File: config.mk
export PLATFORM = ihp-sg13g2
export DESIGN_NAME = ps2_keyboard
export DESIGN_NICKNAME = d
export VERILOG_FILES = /design/src/rtl/ps2_keyboard.sv
export SDC_FILE = /design/constraint.sdc
export NUM_CORES = 1
export LEC_CHECK = 0
export ABC_CLOCK_PERIOD_IN_PS = 1200
export BUFFER_PORTS_ARGS = -buffer_cell sg13g2_buf_2
export CAP_MARGIN = 5
export CORE_MARGIN = 22
export CORE_UTILIZATION = 53
export DETAILED_ROUTE_END_ITERATION = 16
export PLACE_DENSITY = 0.77
export SETUP_SLACK_MARGIN = 0.02
export SLEW_MARGIN = 20
export SYNTH_ARGS = -nofsm -noshare
export SYNTH_HDL_FRONTEND = slang
export SYNTH_SLANG_ARGS = --single-unit
File: constraint.sdc
create_clock -name CLK_CPU -period 1.2 [get_ports CLK_CPU]
set_input_delay 0.06 -clock CLK_CPU [delete_from_list [all_inputs] [get_ports CLK_CPU]]
set_output_delay 0.06 -clock CLK_CPU [all_outputs]
set_load 0.005 [all_outputs]
File: src/rtl/ps2_keyboard.sv
// ps2_keyboard: PS/2 keyboard receiver for the CPU's memory-mapped key port.
//
// Deserialises PS/2 device-to-host frames (start, 8 data bits LSB first,
// odd parity, stop) and drops extended prefixes (0xE0), break prefixes
// (0xF0) and the key code that follows a break. Make codes are held until
// the memory subsystem consumes them with a rising edge on clean_key_buffer.
//
// Build option: define KEY_FIFO_EN for a FIFO_DEPTH-entry circular FIFO;
// without it a single holding register (depth 1) is used.
//
// Ports:
//   CLK_CPU          in   system clock, all logic is on this clock
//   RST_N            in   asynchronous active-low reset
//   ps2_clk          in   raw PS/2 clock pin (asynchronous)
//   ps2_data         in   raw PS/2 data pin (asynchronous)
//   clean_key_buffer in   pop request level; only its rising edge pops
//   pressed_key      out  oldest buffered make code, 0x00 when empty
//   key_valid        out  high while the buffer is non-empty
//   frame_err        out  1-cycle pulse on start/parity/stop error or timeout
//   overflow         out  1-cycle pulse when a key is dropped (buffer full)
module ps2_keyboard #(
  parameter int TIMEOUT_CYCLES = 25000,
  parameter int FIFO_DEPTH     = 4
) (
  input  logic       CLK_CPU,
  input  logic       RST_N,
  input  logic       ps2_clk,
  input  logic       ps2_data,
  input  logic       clean_key_buffer,
  output logic [7:0] pressed_key,
  output logic       key_valid,
  output logic       frame_err,
  output logic       overflow
);

  localparam int TW = $clog2(TIMEOUT_CYCLES + 1);

  typedef enum logic [1:0] {
    S_IDLE   = 2'd0,
    S_DATA   = 2'd1,
    S_PARITY = 2'd2,
    S_STOP   = 2'd3
  } state_e;

  // True when data bits plus parity bit hold an odd number of ones.
  function automatic logic odd_parity_ok(input logic [7:0] data, input logic par);
    return ^{data, par};
  endfunction

  logic          clk_s1_q, clk_s2_q, clk_prev_q;
  logic          dat_s1_q, dat_s2_q;
  logic          clean_prev_q;
  state_e        state_q, state_d;
  logic [2:0]    bit_cnt_q, bit_cnt_d;
  logic [7:0]    shift_q, shift_d;
  logic          par_q, par_d;
  logic [TW-1:0] tmo_cnt_q, tmo_cnt_d;
  logic          brk_q, brk_d;
  logic [7:0]    pressed_key_q;
  logic          key_valid_q, frame_err_q, overflow_q;

  logic          fall_s, data_s, pop_req_s;
  logic          err_s, byte_ok_s, push_s;
  logic          empty_s, full_s;
  logic          do_push_s, do_pop_s, ovf_s;
  logic [7:0]    head_d;
  logic          valid_d;

  // Two-flop synchronisers on the PS/2 pins plus edge-history flops.
  always_ff @(posedge CLK_CPU or negedge RST_N) begin
    if (!RST_N) begin
      clk_s1_q     <= 1'b1;
      clk_s2_q     <= 1'b1;
      clk_prev_q   <= 1'b1;
      dat_s1_q     <= 1'b1;
      dat_s2_q     <= 1'b1;
      clean_prev_q <= 1'b0;
    end else begin
      clk_s1_q     <= ps2_clk;
      clk_s2_q     <= clk_s1_q;
      clk_prev_q   <= clk_s2_q;
      dat_s1_q     <= ps2_data;
      dat_s2_q     <= dat_s1_q;
      clean_prev_q <= clean_key_buffer;
    end
  end

  assign fall_s    = clk_prev_q & ~clk_s2_q;
  assign data_s    = dat_s2_q;
  // A held-high request pops only once.
  assign pop_req_s = clean_key_buffer & ~clean_prev_q;

  // Receive FSM next state, frame error and inter-edge timeout.
  always_comb begin
    state_d   = state_q;
    bit_cnt_d = bit_cnt_q;
    shift_d   = shift_q;
    par_d     = par_q;
    tmo_cnt_d = tmo_cnt_q;
    err_s     = 1'b0;
    byte_ok_s = 1'b0;
    case (state_q)
      S_IDLE: begin
        if (fall_s) begin
          if (!data_s) begin
            state_d   = S_DATA;
            bit_cnt_d = 3'd0;
          end else begin
            err_s = 1'b1;
          end
        end else begin
          state_d = S_IDLE;
        end
      end
      S_DATA: begin
        if (fall_s) begin
          shift_d   = {data_s, shift_q[7:1]};
          bit_cnt_d = bit_cnt_q + 3'd1;
          if (bit_cnt_q == 3'd7) begin
            state_d = S_PARITY;
          end else begin
            state_d = S_DATA;
          end
        end else begin
          state_d = S_DATA;
        end
      end
      S_PARITY: begin
        if (fall_s) begin
          par_d   = data_s;
          state_d = S_STOP;
        end else begin
          state_d = S_PARITY;
        end
      end
      S_STOP: begin
        if (fall_s) begin
          state_d = S_IDLE;
          if (data_s && odd_parity_ok(shift_q, par_q)) begin
            byte_ok_s = 1'b1;
          end else begin
            err_s = 1'b1;
          end
        end else begin
          state_d = S_STOP;
        end
      end
      default: begin
        state_d = S_IDLE;
      end
    endcase
    // Counter value k means k+1 cycles have elapsed since the last edge.
    if (state_q == S_IDLE) begin
      tmo_cnt_d = '0;
    end else if (fall_s) begin
      tmo_cnt_d = '0;
    end else if (tmo_cnt_q == TW'(TIMEOUT_CYCLES - 1)) begin
      tmo_cnt_d = '0;
      state_d   = S_IDLE;
      shift_d   = 8'h00;
      err_s     = 1'b1;
    end else begin
      tmo_cnt_d = tmo_cnt_q + TW'(1);
    end
  end

  // Make/break filter on each complete, error-free byte.
  always_comb begin
    brk_d  = brk_q;
    push_s = 1'b0;
    if (byte_ok_s) begin
      if (shift_q == 8'hE0) begin
        brk_d = brk_q;
      end else if (shift_q == 8'hF0) begin
        brk_d = 1'b1;
      end else if (brk_q) begin
        brk_d = 1'b0;
      end else if (shift_q != 8'h00) begin
        push_s = 1'b1;
      end else begin
        push_s = 1'b0;
      end
    end else begin
      brk_d = brk_q;
    end
  end

  // Push/pop arbitration: a pop frees room for a same-cycle push.
  always_comb begin
    do_pop_s  = pop_req_s & ~empty_s;
    do_push_s = push_s & (~full_s | do_pop_s);
    ovf_s     = push_s & full_s & ~do_pop_s;
  end

`ifdef KEY_FIFO_EN
  localparam int AW = $clog2(FIFO_DEPTH);
  localparam int PW = AW + 1;

  logic [7:0]    mem_q [FIFO_DEPTH];
  logic [PW-1:0] wr_q, wr_d, rd_q, rd_d;

  // Occupancy flags from the extra pointer bit.
  always_comb begin
    empty_s = (wr_q == rd_q);
    full_s  = (wr_q[AW] != rd_q[AW]) && (wr_q[AW-1:0] == rd_q[AW-1:0]);
  end

  // Pointer update and next head value for the registered outputs.
  always_comb begin
    if (do_push_s) begin
      wr_d = wr_q + PW'(1);
    end else begin
      wr_d = wr_q;
    end
    if (do_pop_s) begin
      rd_d = rd_q + PW'(1);
    end else begin
      rd_d = rd_q;
    end
    if (wr_d == rd_d) begin
      head_d = 8'h00;
    end else if (do_push_s && (wr_q[AW-1:0] == rd_d[AW-1:0])) begin
      head_d = shift_q;
    end else begin
      head_d = mem_q[rd_d[AW-1:0]];
    end
    valid_d = (wr_d != rd_d);
  end

  // FIFO storage and pointers.
  always_ff @(posedge CLK_CPU or negedge RST_N) begin
    if (!RST_N) begin
      for (int i = 0; i < FIFO_DEPTH; i++) begin
        mem_q[i] <= 8'h00;
      end
      wr_q <= '0;
      rd_q <= '0;
    end else begin
      if (do_push_s) begin
        mem_q[wr_q[AW-1:0]] <= shift_q;
      end
      wr_q <= wr_d;
      rd_q <= rd_d;
    end
  end
`else
  logic [7:0] hold_q, hold_d;
  logic       full_q, full_d;

  // Single-entry occupancy flags.
  always_comb begin
    empty_s = ~full_q;
    full_s  = full_q;
  end

  // Holding register update; it reads 0x00 whenever it is empty.
  always_comb begin
    if (do_push_s) begin
      hold_d = shift_q;
      full_d = 1'b1;
    end else if (do_pop_s) begin
      hold_d = 8'h00;
      full_d = 1'b0;
    end else begin
      hold_d = hold_q;
      full_d = full_q;
    end
    head_d  = hold_d;
    valid_d = full_d;
  end

  // Holding register and full flag.
  always_ff @(posedge CLK_CPU or negedge RST_N) begin
    if (!RST_N) begin
      hold_q <= 8'h00;
      full_q <= 1'b0;
    end else begin
      hold_q <= hold_d;
      full_q <= full_d;
    end
  end
`endif

  // Receiver state, filter state and registered outputs.
  always_ff @(posedge CLK_CPU or negedge RST_N) begin
    if (!RST_N) begin
      state_q       <= S_IDLE;
      bit_cnt_q     <= 3'd0;
      shift_q       <= 8'h00;
      par_q         <= 1'b0;
      tmo_cnt_q     <= '0;
      brk_q         <= 1'b0;
      pressed_key_q <= 8'h00;
      key_valid_q   <= 1'b0;
      frame_err_q   <= 1'b0;
      overflow_q    <= 1'b0;
    end else begin
      state_q       <= state_d;
      bit_cnt_q     <= bit_cnt_d;
      shift_q       <= shift_d;
      par_q         <= par_d;
      tmo_cnt_q     <= tmo_cnt_d;
      brk_q         <= brk_d;
      pressed_key_q <= head_d;
      key_valid_q   <= valid_d;
      frame_err_q   <= err_s;
      overflow_q    <= ovf_s;
    end
  end

  assign pressed_key = pressed_key_q;
  assign key_valid   = key_valid_q;
  assign frame_err   = frame_err_q;
  assign overflow    = overflow_q;

endmodule
==> out/results.txt, run 1 <==
status = finished, violations left
violations in the final reports = negative setup slack
Power, Total = 4.67 mW
1st-iter DRT viols = 58
chip height = 130 µm
final core occ = 64.7%
Worst setup EP type = register
worst r2r dst = pressed_key[7]
share of cells above drive strength 1 = 17.0%
worst r2r src = shift_q[0]
Setup crit end = pressed_key[7]
Horiz. Die Dim = 130 µm
Placed Cells = 259
core area = 0.00715 mm²
critical path arrival = 1330 ps
number of port buffers = 15
worst path required time = 1320 ps
WS Path Type = register to register
final cycle utilization of the critical path = 101%
crit start category = register
switching power = 1.09 mW
Ports = 16
Tmin final = 1220 ps
routability cong. = 0.494
Mapped Cells = 215
vias in the first global route = 1546
HP Class = primary input to asynchronous set/reset pin
maxcap violations = 0
switching share of power = 23.4%
DRC Markers = 0
global-route wire length before repair = 9.04 mm
max-fanout violation count = 0
setup ws final = -15.2 ps
diodes inserted = 0
number of synthesized register bits = 47
post-synth top area cell = dfrbpq_1
relative slew slack = 89.5%
Int Pwr = 3.58 mW
die area = 0.0170 mm²
final setup TNS = -98.7 ps
top-count cell post-synth = dfrbpq_1
logic gate share of total power = 26.5%
layout overhead on the synthesized area = 17.1%
Fillers = 352
Area contributors post-synth = dfrbpq_1 (58%), xnor2_1 (5.5%), nand2_1 (5.3%)
Seq/Total Area, Yosys = 58.3%
syn avg cell area = 18.4 µm²
largest net degree at the start of global routing = 9
Pre-Repair DR Iteration Count = 4
Main synth FF type = dfrbpq_1
share of the synthesized area in the top cell type = 58.3%
Yosys Warn Count = 1
clk root buf = buf_4
Synth Net Count = 220
Row Count = 22
Finished Layout Cells = 282
drt wl/cell = 20.3 µm
clock sink total = 47
final setup vio count = 8
H-tree level count = 3
f_max = 823 MHz
Worst Setup SP = shift_q[0]
Initial Util = 55.3%
initial antenna violation count = 0
Register-to-Register Path Depth = 7
Clock power frac = 14.6%
Post-synth top cells = dfrbpq_1 (47), nand2_1 (29), nor2_1 (23)
Cell Pwr Density = 1010 mW/mm²
Post-Synthesis Cell Area = 0.00395 mm²
worst vdd rail ir drop = 7.79 mV
Fin. Hold Viols = 0
Clock Skew = 8.97 ps
Layout Nets = 282
Longest Clk Path Bufs = 2
max-slew violation count = 0
reg-to-reg setup timing slack = -20 ps
Tapcells = 0
All-Layer GR Usage = 4.74%
CP max FO = 8
setup repair after global routing missed its margin = yes
WL final = 5.73 mm
Setup WS pre-CTS = -177 ps
DR vias = 1572
Distinct cells, synth = 26
clock transition at the registers of the reported paths = 50 ps
Num CTS Buffers = 9
Clock Latency Late Sink = 240 ps
CTS tree = done
P_leak = 182 nW
total grt overflow = 0
Antenna Nets Post-Route = 0
Flop pwr share = 58.8%
Slew @ Worst Pin = 263 ps
vias per cell = 5.57
Post-DP HPWL = 4.13 mm
==> sequential cells by signal (all words and copies together) (netlist names) <==
signal,cells
bit_cnt_q,3
brk_q,1
clean_prev_q,1
clk_prev_q,1
clk_s1_q,1
clk_s2_q,1
dat_s1_q,1
dat_s2_q,1
frame_err,1
key_valid,1
overflow,1
par_q,1
pressed_key,8
shift_q,8
state_q,2
tmo_cnt_q,15
==> cells by family (layout without fill, tap and decap cells) <==
logic type | after synthesis | in the layout | share of synthesized area [%]
buffers and inverters | 18 | 85 | 2.94
muxes | 11 | 11 | 5.10
and+or+nand+nor | 94 | 94 | 20.2
DFF | 47 | 47 | 58.3
AOI/OAI and AO/OA | 24 | 24 | 5.70
xor gates and xnor gates | 21 | 21 | 7.72
==> worst min-delay path by stage <==
stage                                start      endpoint  slack [ps]  cells past startpoint
after floorplan           clean_key_buffer  clean_prev_q          90                      0
after global placement    clean_key_buffer  clean_prev_q         160                      1
after detailed placement          ps2_data      dat_s1_q         170                      2
after CTS                            RST_N      dat_s1_q          10                      1
after global routing                 RST_N      dat_s1_q           2                      1
final                                RST_N      dat_s1_q          20                      1
==> layer usage <==
layer	part of all wire [%]	track usage, %	routed length [µm]
Metal4	2.2	0	125
Metal3	40	6.62	2290
Metal5	0	0	0
Metal2	58	13.2	3320
==> cell usage in the layout, fill, tap and decap left out, types with 3 or more instances in the layout <==
cell	count
dlygate4sd3_1	3
xor2_1	6
and2_1	9
nand2_1	29
nand3_1	9
dfrbpq_1	40
inv_1	13
a21oi_1	16
nor2_1	21
nor4_1	4
buf_2	18
o21ai_1	5
nand4_1	4
mux2_1	10
buf_1	39
buf_4	11
dfrbpq_2	7
nand2b_1	4
xnor2_1	15
==> final cells by class <==
cell class | instances | area, µm² | share of cell area [%]
clock inverter | 1 | 5.44 | 0.118
sequential | 47 | 2320 | 50.1
timing repair buffer | 57 | 504 | 10.9
clock buffer | 15 | 174 | 3.77
inverter | 12 | 65.3 | 1.41
multi-input combinational | 150 | 1560 | 33.7
==> power by group through the flow <==
stage	combinational (mW)	clock, mW	sequential [mW]
floorplan	0.704	0	2.79
global placement	1.13	0	2.75
detailed placement	1.15	0	2.76
CTS	1.24	0.705	2.74
global route	1.37	0.767	2.77
finish	1.24	0.684	2.75
==> repair_timing <==
action,in CTS,in global routing
setup buffers,4,2
endpoints found under the setup margin,12,23
pin swaps,3,14
resized for setup,2,11
endpoints found under the hold margin,3,0
hold buffers,3,0
==> stage by stage <==
step	cell area, µm²	hold slack [ps]
after floorplan	3950	92.2
after global placement	4310	164
after detailed placement	4310	168
after CTS	4580	11.7
after global routing	4620	2.01
final	4620	17.9
==> worst max-delay path, cell delays in order (launching register included) <==
cell and delay (ps):
dfrbpq_2 200, xnor2_1 100, xnor2_1 120, xnor2_1 150
mux2_2 210, nand3_1 60, buf_8 100, mux2_1 150
No activity file was read; power rests on OpenSTA's default activity.
==> run 2: changes to the inputs <==
==> constraint.sdc (replaced) <==
create_clock -name CLK_CPU -period 1.2 [get_ports CLK_CPU]
set_input_delay 0.24 -clock CLK_CPU [delete_from_list [all_inputs] [get_ports CLK_CPU]]
set_output_delay 0.24 -clock CLK_CPU [all_outputs]
set_load 0.005 [all_outputs]
==> run 2 against run 1 <==
The run still ends with negative setup slack unresolved. Wire length up 4.9%. Cell area about the same. First-iteration DRC count increased by 130%. Sequential cell count stayed put. Register-to-register slack worse by 30 ps. Non-clock buffer count grew 4.
==> out/results.txt, run 2 (synthesis results as in run 1) <==
status = finished, violations left
violations in the final reports = negative setup slack
DR vias = 1617
Num CTS Buffers = 9
Ports = 16
Worst Setup SP = clk_s2_q
Fin. Hold Viols = 0
Int Pwr = 3.58 mW
Initial Util = 55.3%
Min-Delay Startpoint = ps2_data
Tmin final = 1240 ps
Row Count = 22
setup repair after global routing missed its margin = yes
CP Cell Sequence = nor2b_2, nand4_1, buf_2, nor2_1, mux2_2, nand3_1, buf_4, mux2_1
DRC Markers = 0
P_leak = 182 nW
core area = 0.00715 mm²
Tapcells = 0
worst r2r src = clk_s2_q
Top Usage Layer GRT = Metal2
worst vdd rail ir drop = 10.8 mV
Metal3 Use GR = 7.21%
Fillers = 353
slowest stage cell on the critical path = dfrbpq_1
Metal2 Usage GRT = 13.6%
max-fanout violation count = 0
die area = 0.0170 mm²
Worst setup EP type = register
Clock Latency Late Sink = 230 ps
initial antenna violation count = 0
Clock power frac = 14.5%
Register-to-Register Path Depth = 8
Layout Nets = 286
Longest Clk Path Bufs = 2
chip height = 130 µm
Horiz. Die Dim = 130 µm
largest net degree at the start of global routing = 9
hold depth = 2
Clock Skew = 6.53 ps
H-tree level count = 3
Pre-Repair DR Iteration Count = 4
clk root buf = buf_4
diodes inserted = 0
worst hold margin = 112 ps
worst r2r dst = pressed_key[3]
maxcap violations = 0
relative slew slack = 89.5%
final core occ = 64.8%
global-route wire length before repair = 9.69 mm
switching power = 1.07 mW
layout overhead on the synthesized area = 17.2%
drt wl/cell = 21.0 µm
worst path required time = 1310 ps
Setup WS pre-CTS = -148 ps
final setup TNS = -283 ps
Metal4 usage = 0%
critical path arrival = 1350 ps
most common cell after layout, fill and taps aside = dfrbpq_1
Cell Pwr Density = 1010 mW/mm²
setup ws final = -41.5 ps
Largest register FFs = 15
1st-iter DRT viols = 136
Crit path largest cell delay = 180 ps
WS Path Type = register to register
WL final = 6.01 mm
switching share of power = 23.1%
clock transition at the registers of the reported paths = 50 ps
Flop pwr share = 59.0%
final cycle utilization of the critical path = 103%
Biggest register = tmo_cnt_q
most frequent cells in the layout = dfrbpq_1 (42), buf_1 (41), nand2_1 (29)
total grt overflow = 0
Slew @ Worst Pin = 264 ps
Hold Path End = dat_s1_q
max-slew violation count = 0
reg-to-reg setup timing slack = -40 ps
final setup vio count = 8
HP Class = primary input to register
CTS tree = done
routability cong. = 0.493
crit start category = register
CP max FO = 6
logic gate share of total power = 26.5%
f_max = 805 MHz
vias per cell = 5.65
clock sink total = 47
vias in the first global route = 1613
Post-DP HPWL = 4.36 mm
share of cells above drive strength 1 = 18.2%
Antenna Nets Post-Route = 0
number of port buffers = 15
All-Layer GR Usage = 5.01%
[run 2: cell type report]
class                           instances  area (µm²)  area share, %
Sequential cell                        47        2310           49.9
Multi-Input combinational cell        150        1570           33.8
Timing Repair Buffer                   61         506           10.9
Clock buffer                           15         174           3.76
Inverter                               12        65.3           1.41
Clock inverter                          1        5.44          0.118
[run 2: per-stage QoR]
step	instances	instance area [µm²]	power, mW
2_1_floorplan	215	3950	3.49
3_3_place_gp	260	4320	3.88
3_5_place_dp	260	4320	3.92
4_1_cts	282	4550	4.66
5_1_grt	286	4630	4.88
6_report	286	4630	4.65
[run 2: layer usage]
metal	part of all wire, %	routed length (µm)
Metal4	2.3	136
Metal3	39	2370
Metal5	0	0
Metal2	58	3510
[run 2: critical path, delay by kind of cell, from the launching register on]
kind	cells	cell delay, ps
buffers and inverters	2	250
flip-flops	1	180
multiplexers	2	250
AND/OR/NAND/NOR	4	430
[run 2: repair_timing]
action / in CTS / in global routing
resized for setup: 1 / 11
hold buffers: 0 / 0
setup buffers: 6 / 6
pin swaps: 2 / 14
setup endpoints to repair: 15 / 26
[run 2: how the worst max path moves through the flow]
stage / endpoint / slack (ps) / depth (start not counted)
after detailed placement: pressed_key[0] / -150 / 6
after global placement: pressed_key[1] / -120 / 6
after floorplan: pressed_key[6] / 1 / 7
final: pressed_key[3] / -40 / 8
after global routing: pressed_key[3] / -140 / 8
after CTS: pressed_key[3] / 8 / 7
[run 2: power groups by stage]
stage	logic, mW	clock network [mW]	registers (mW)
floorplan	0.704	0	2.79
global placement	1.13	0	2.75
detailed placement	1.15	0	2.76
CTS	1.23	0.702	2.73
global route	1.36	0.752	2.76
finish	1.23	0.676	2.74
==> run 3: changes to the inputs <==
--- a/config.mk
+++ b/config.mk
@@ -5,13 +5,13 @@
 export SDC_FILE = /design/constraint.sdc
 export NUM_CORES = 1
 export LEC_CHECK = 0
-export ABC_CLOCK_PERIOD_IN_PS = 1200
+export ABC_CLOCK_PERIOD_IN_PS = 1500
 export BUFFER_PORTS_ARGS = -buffer_cell sg13g2_buf_2
 export CAP_MARGIN = 5
 export CORE_MARGIN = 22
-export CORE_UTILIZATION = 53
+export CORE_UTILIZATION = 63
 export DETAILED_ROUTE_END_ITERATION = 16
-export PLACE_DENSITY = 0.77
+export PLACE_DENSITY = 0.86
 export SETUP_SLACK_MARGIN = 0.02
 export SLEW_MARGIN = 20
 export SYNTH_ARGS = -nofsm -noshare
==> constraint.sdc (replaced) <==
create_clock -name CLK_CPU -period 1.5 [get_ports CLK_CPU]
set_input_delay 0.3 -clock CLK_CPU [delete_from_list [all_inputs] [get_ports CLK_CPU]]
set_output_delay 0.3 -clock CLK_CPU [all_outputs]
set_load 0.005 [all_outputs]
==> run 3 against run 2 <==
The flow now finishes without violations. Cell area is 6.5% lower. Register-to-register slack gained 170 ps. Setup slack gained 170 ps. Clock skew is 3.0 ps lower. Cell count is 11% lower. Combinational power down 35%. Core utilization is 7.9 points higher. Die area is 11% lower. Via count fell by 7.2%. Sequential cell count is the same. Critical path type unchanged. Highest routed layer is now Metal5.
==> out/results.txt, run 3 (synthesis results as in run 1) <==
HP Class = primary input to register
hold depth = 2
Min-Delay Startpoint = ps2_data
worst r2r src = tmo_cnt_q[0]
DRC Markers = 0
diodes inserted = 0
final setup vio count = 0
Layout Nets = 260
layout overhead on the synthesized area = 9.56%
Initial Util = 66.3%
vias per cell = 5.91
critical path arrival = 1480 ps
area of the multi-input gates = 0.00153 mm²
Fin. Hold Viols = 0
crit-path leading delay family = simple AND/OR/NAND/NOR gates
Ports = 16
largest net degree at the start of global routing = 9
WL final = 5.50 mm
All-Layer GR Usage = 5.42%
Crit path largest cell delay = 260 ps
CP max FO = 5
max-slew violation count = 0
1st-iter DRT viols = 63
relative slew slack = 88.4%
final setup TNS = 0 ps
Power, Total = 3.50 mW
CTS Hold Bufs = 0
DR vias = 1500
Horiz. Die Dim = 123 µm
Post-DP HPWL = 4.08 mm
status = complete, no violations
worst hold margin = 173 ps
most common cell after layout, fill and taps aside = dfrbpq_1
WL Metal4 = 101 µm
DRT Metal2 WL = 2.89 mm
Metal3 routed WL = 2.48 mm
final cycle utilization of the critical path = 91.6%
Slew @ Worst Pin = 291 ps
worst vdd rail ir drop = 12.0 mV
CP Buf/Inv Count = 1
vias in the first global route = 1544
final instance area = 0.00433 mm²
WP depth = 6
routability cong. = 0.483
worst r2r dst = shift_q[5]
global-route wire length before repair = 9.06 mm
Fillers = 261
clk root buf = buf_4
share of cells above drive strength 1 = 12.6%
CTS tree = done
CP most frequent cell = nand3_1
Clock Latency Late Sink = 230 ps
clock sink total = 47
placed cell area = 0.00417 mm²
P_leak = 124 nW
reg-to-reg setup timing slack = 130 ps
Num CTS Buffers = 9
worst path required time = 1610 ps
CP Cell Sequence = nand3_1, nor4_1, nand3_1, nor2_1, buf_2, a21oi_1
Finished Layout Cells = 254
Antenna Nets Post-Route = 0
Seq. cell area = 0.00230 mm²
chip height = 123 µm
H-tree level count = 3
clock transition at the registers of the reported paths = 40 ps
most frequent cells in the layout = dfrbpq_1 (47), nand2_1 (29), nor2_1 (23)
Register-to-Register Path Depth = 6
maxcap violations = 0
total grt overflow = 0
Placed Cells = 243
die area = 0.0152 mm²
Hold Path End = dat_s1_q
slowest stage cell on the critical path = nor2_1
Row Count = 20
setup repair after global routing missed its margin = no
max-fanout violation count = 0
Largest register FFs = 15
Worst setup EP type = register
core area = 0.00595 mm²
Tmin final = 1370 ps
drt wl/cell = 21.7 µm
Tapcells = 0
Pre-Repair DR Iteration Count = 4
Clock Skew = 3.49 ps
Longest Clk Path Bufs = 2
initial antenna violation count = 0
number of port buffers = 15
postcts setup bufs = 1
Biggest register = tmo_cnt_q
f_max = 727 MHz
WS Path Type = register to register
crit start category = register
Cell Pwr Density = 809 mW/mm²
post-CTS sizing = 0
-- run 3: how the worst max path moves through the flow --
stage | from | endpoint | slack [ps]
after floorplan | shift_q[2] | pressed_key[6] | 290
after global placement | shift_q[2] | pressed_key[2] | 50
after detailed placement | shift_q[0] | pressed_key[3] | 2
after CTS | tmo_cnt_q[0] | shift_q[7] | 140
after global routing | tmo_cnt_q[0] | shift_q[7] | 20
final | tmo_cnt_q[0] | shift_q[5] | 130
-- run 3: per-layer routing --
| metal | vias to the layer above | part of all wire [%] | track usage, % |
|---|---|---|---|
| Metal1 | 831 | - | - |
| Metal2 | 646 | 53 | 13.8 |
| Metal3 | 21 | 45 | 8.52 |
| Metal4 | 2 | 1.8 | 0 |
| Metal5 | - | 0.47 | 0 |
-- run 3: metrics by stage --
| stage | setup slack [ps] | utilization (%) |
|---|---|---|
| 6_report | 125 | 72.7 |
| 2_1_floorplan | 292 | - |
| 3_5_place_dp | 2.26 | 70.2 |
| 4_1_cts | 145 | 72.7 |
| 5_1_grt | 20.9 | 72.7 |
| 3_3_place_gp | 51.7 | 70.2 |
-- run 3: power by group --
group          internal (mW)  switching [mW]  total [mW]
sequential              2.07           0.154        2.23
clock                  0.222           0.250       0.472
combinational          0.407           0.390       0.797
-- run 3: layout make-up --
class,instances,area share (%)
timing repair buffer,35,6.75
clock buffer,9,3.02
sequential,47,53.2
multi-input combinational,150,35.4
clock inverter,1,0.126
inverter,12,1.51
-- run 3: worst reg2reg max path, stage delays in order (launching register included) --
cell and delay, ps:
dfrbpq_1 240, nand3_1 150, nor4_1 200, nand3_1 180
nor2_1 260, buf_2 180, a21oi_1 40
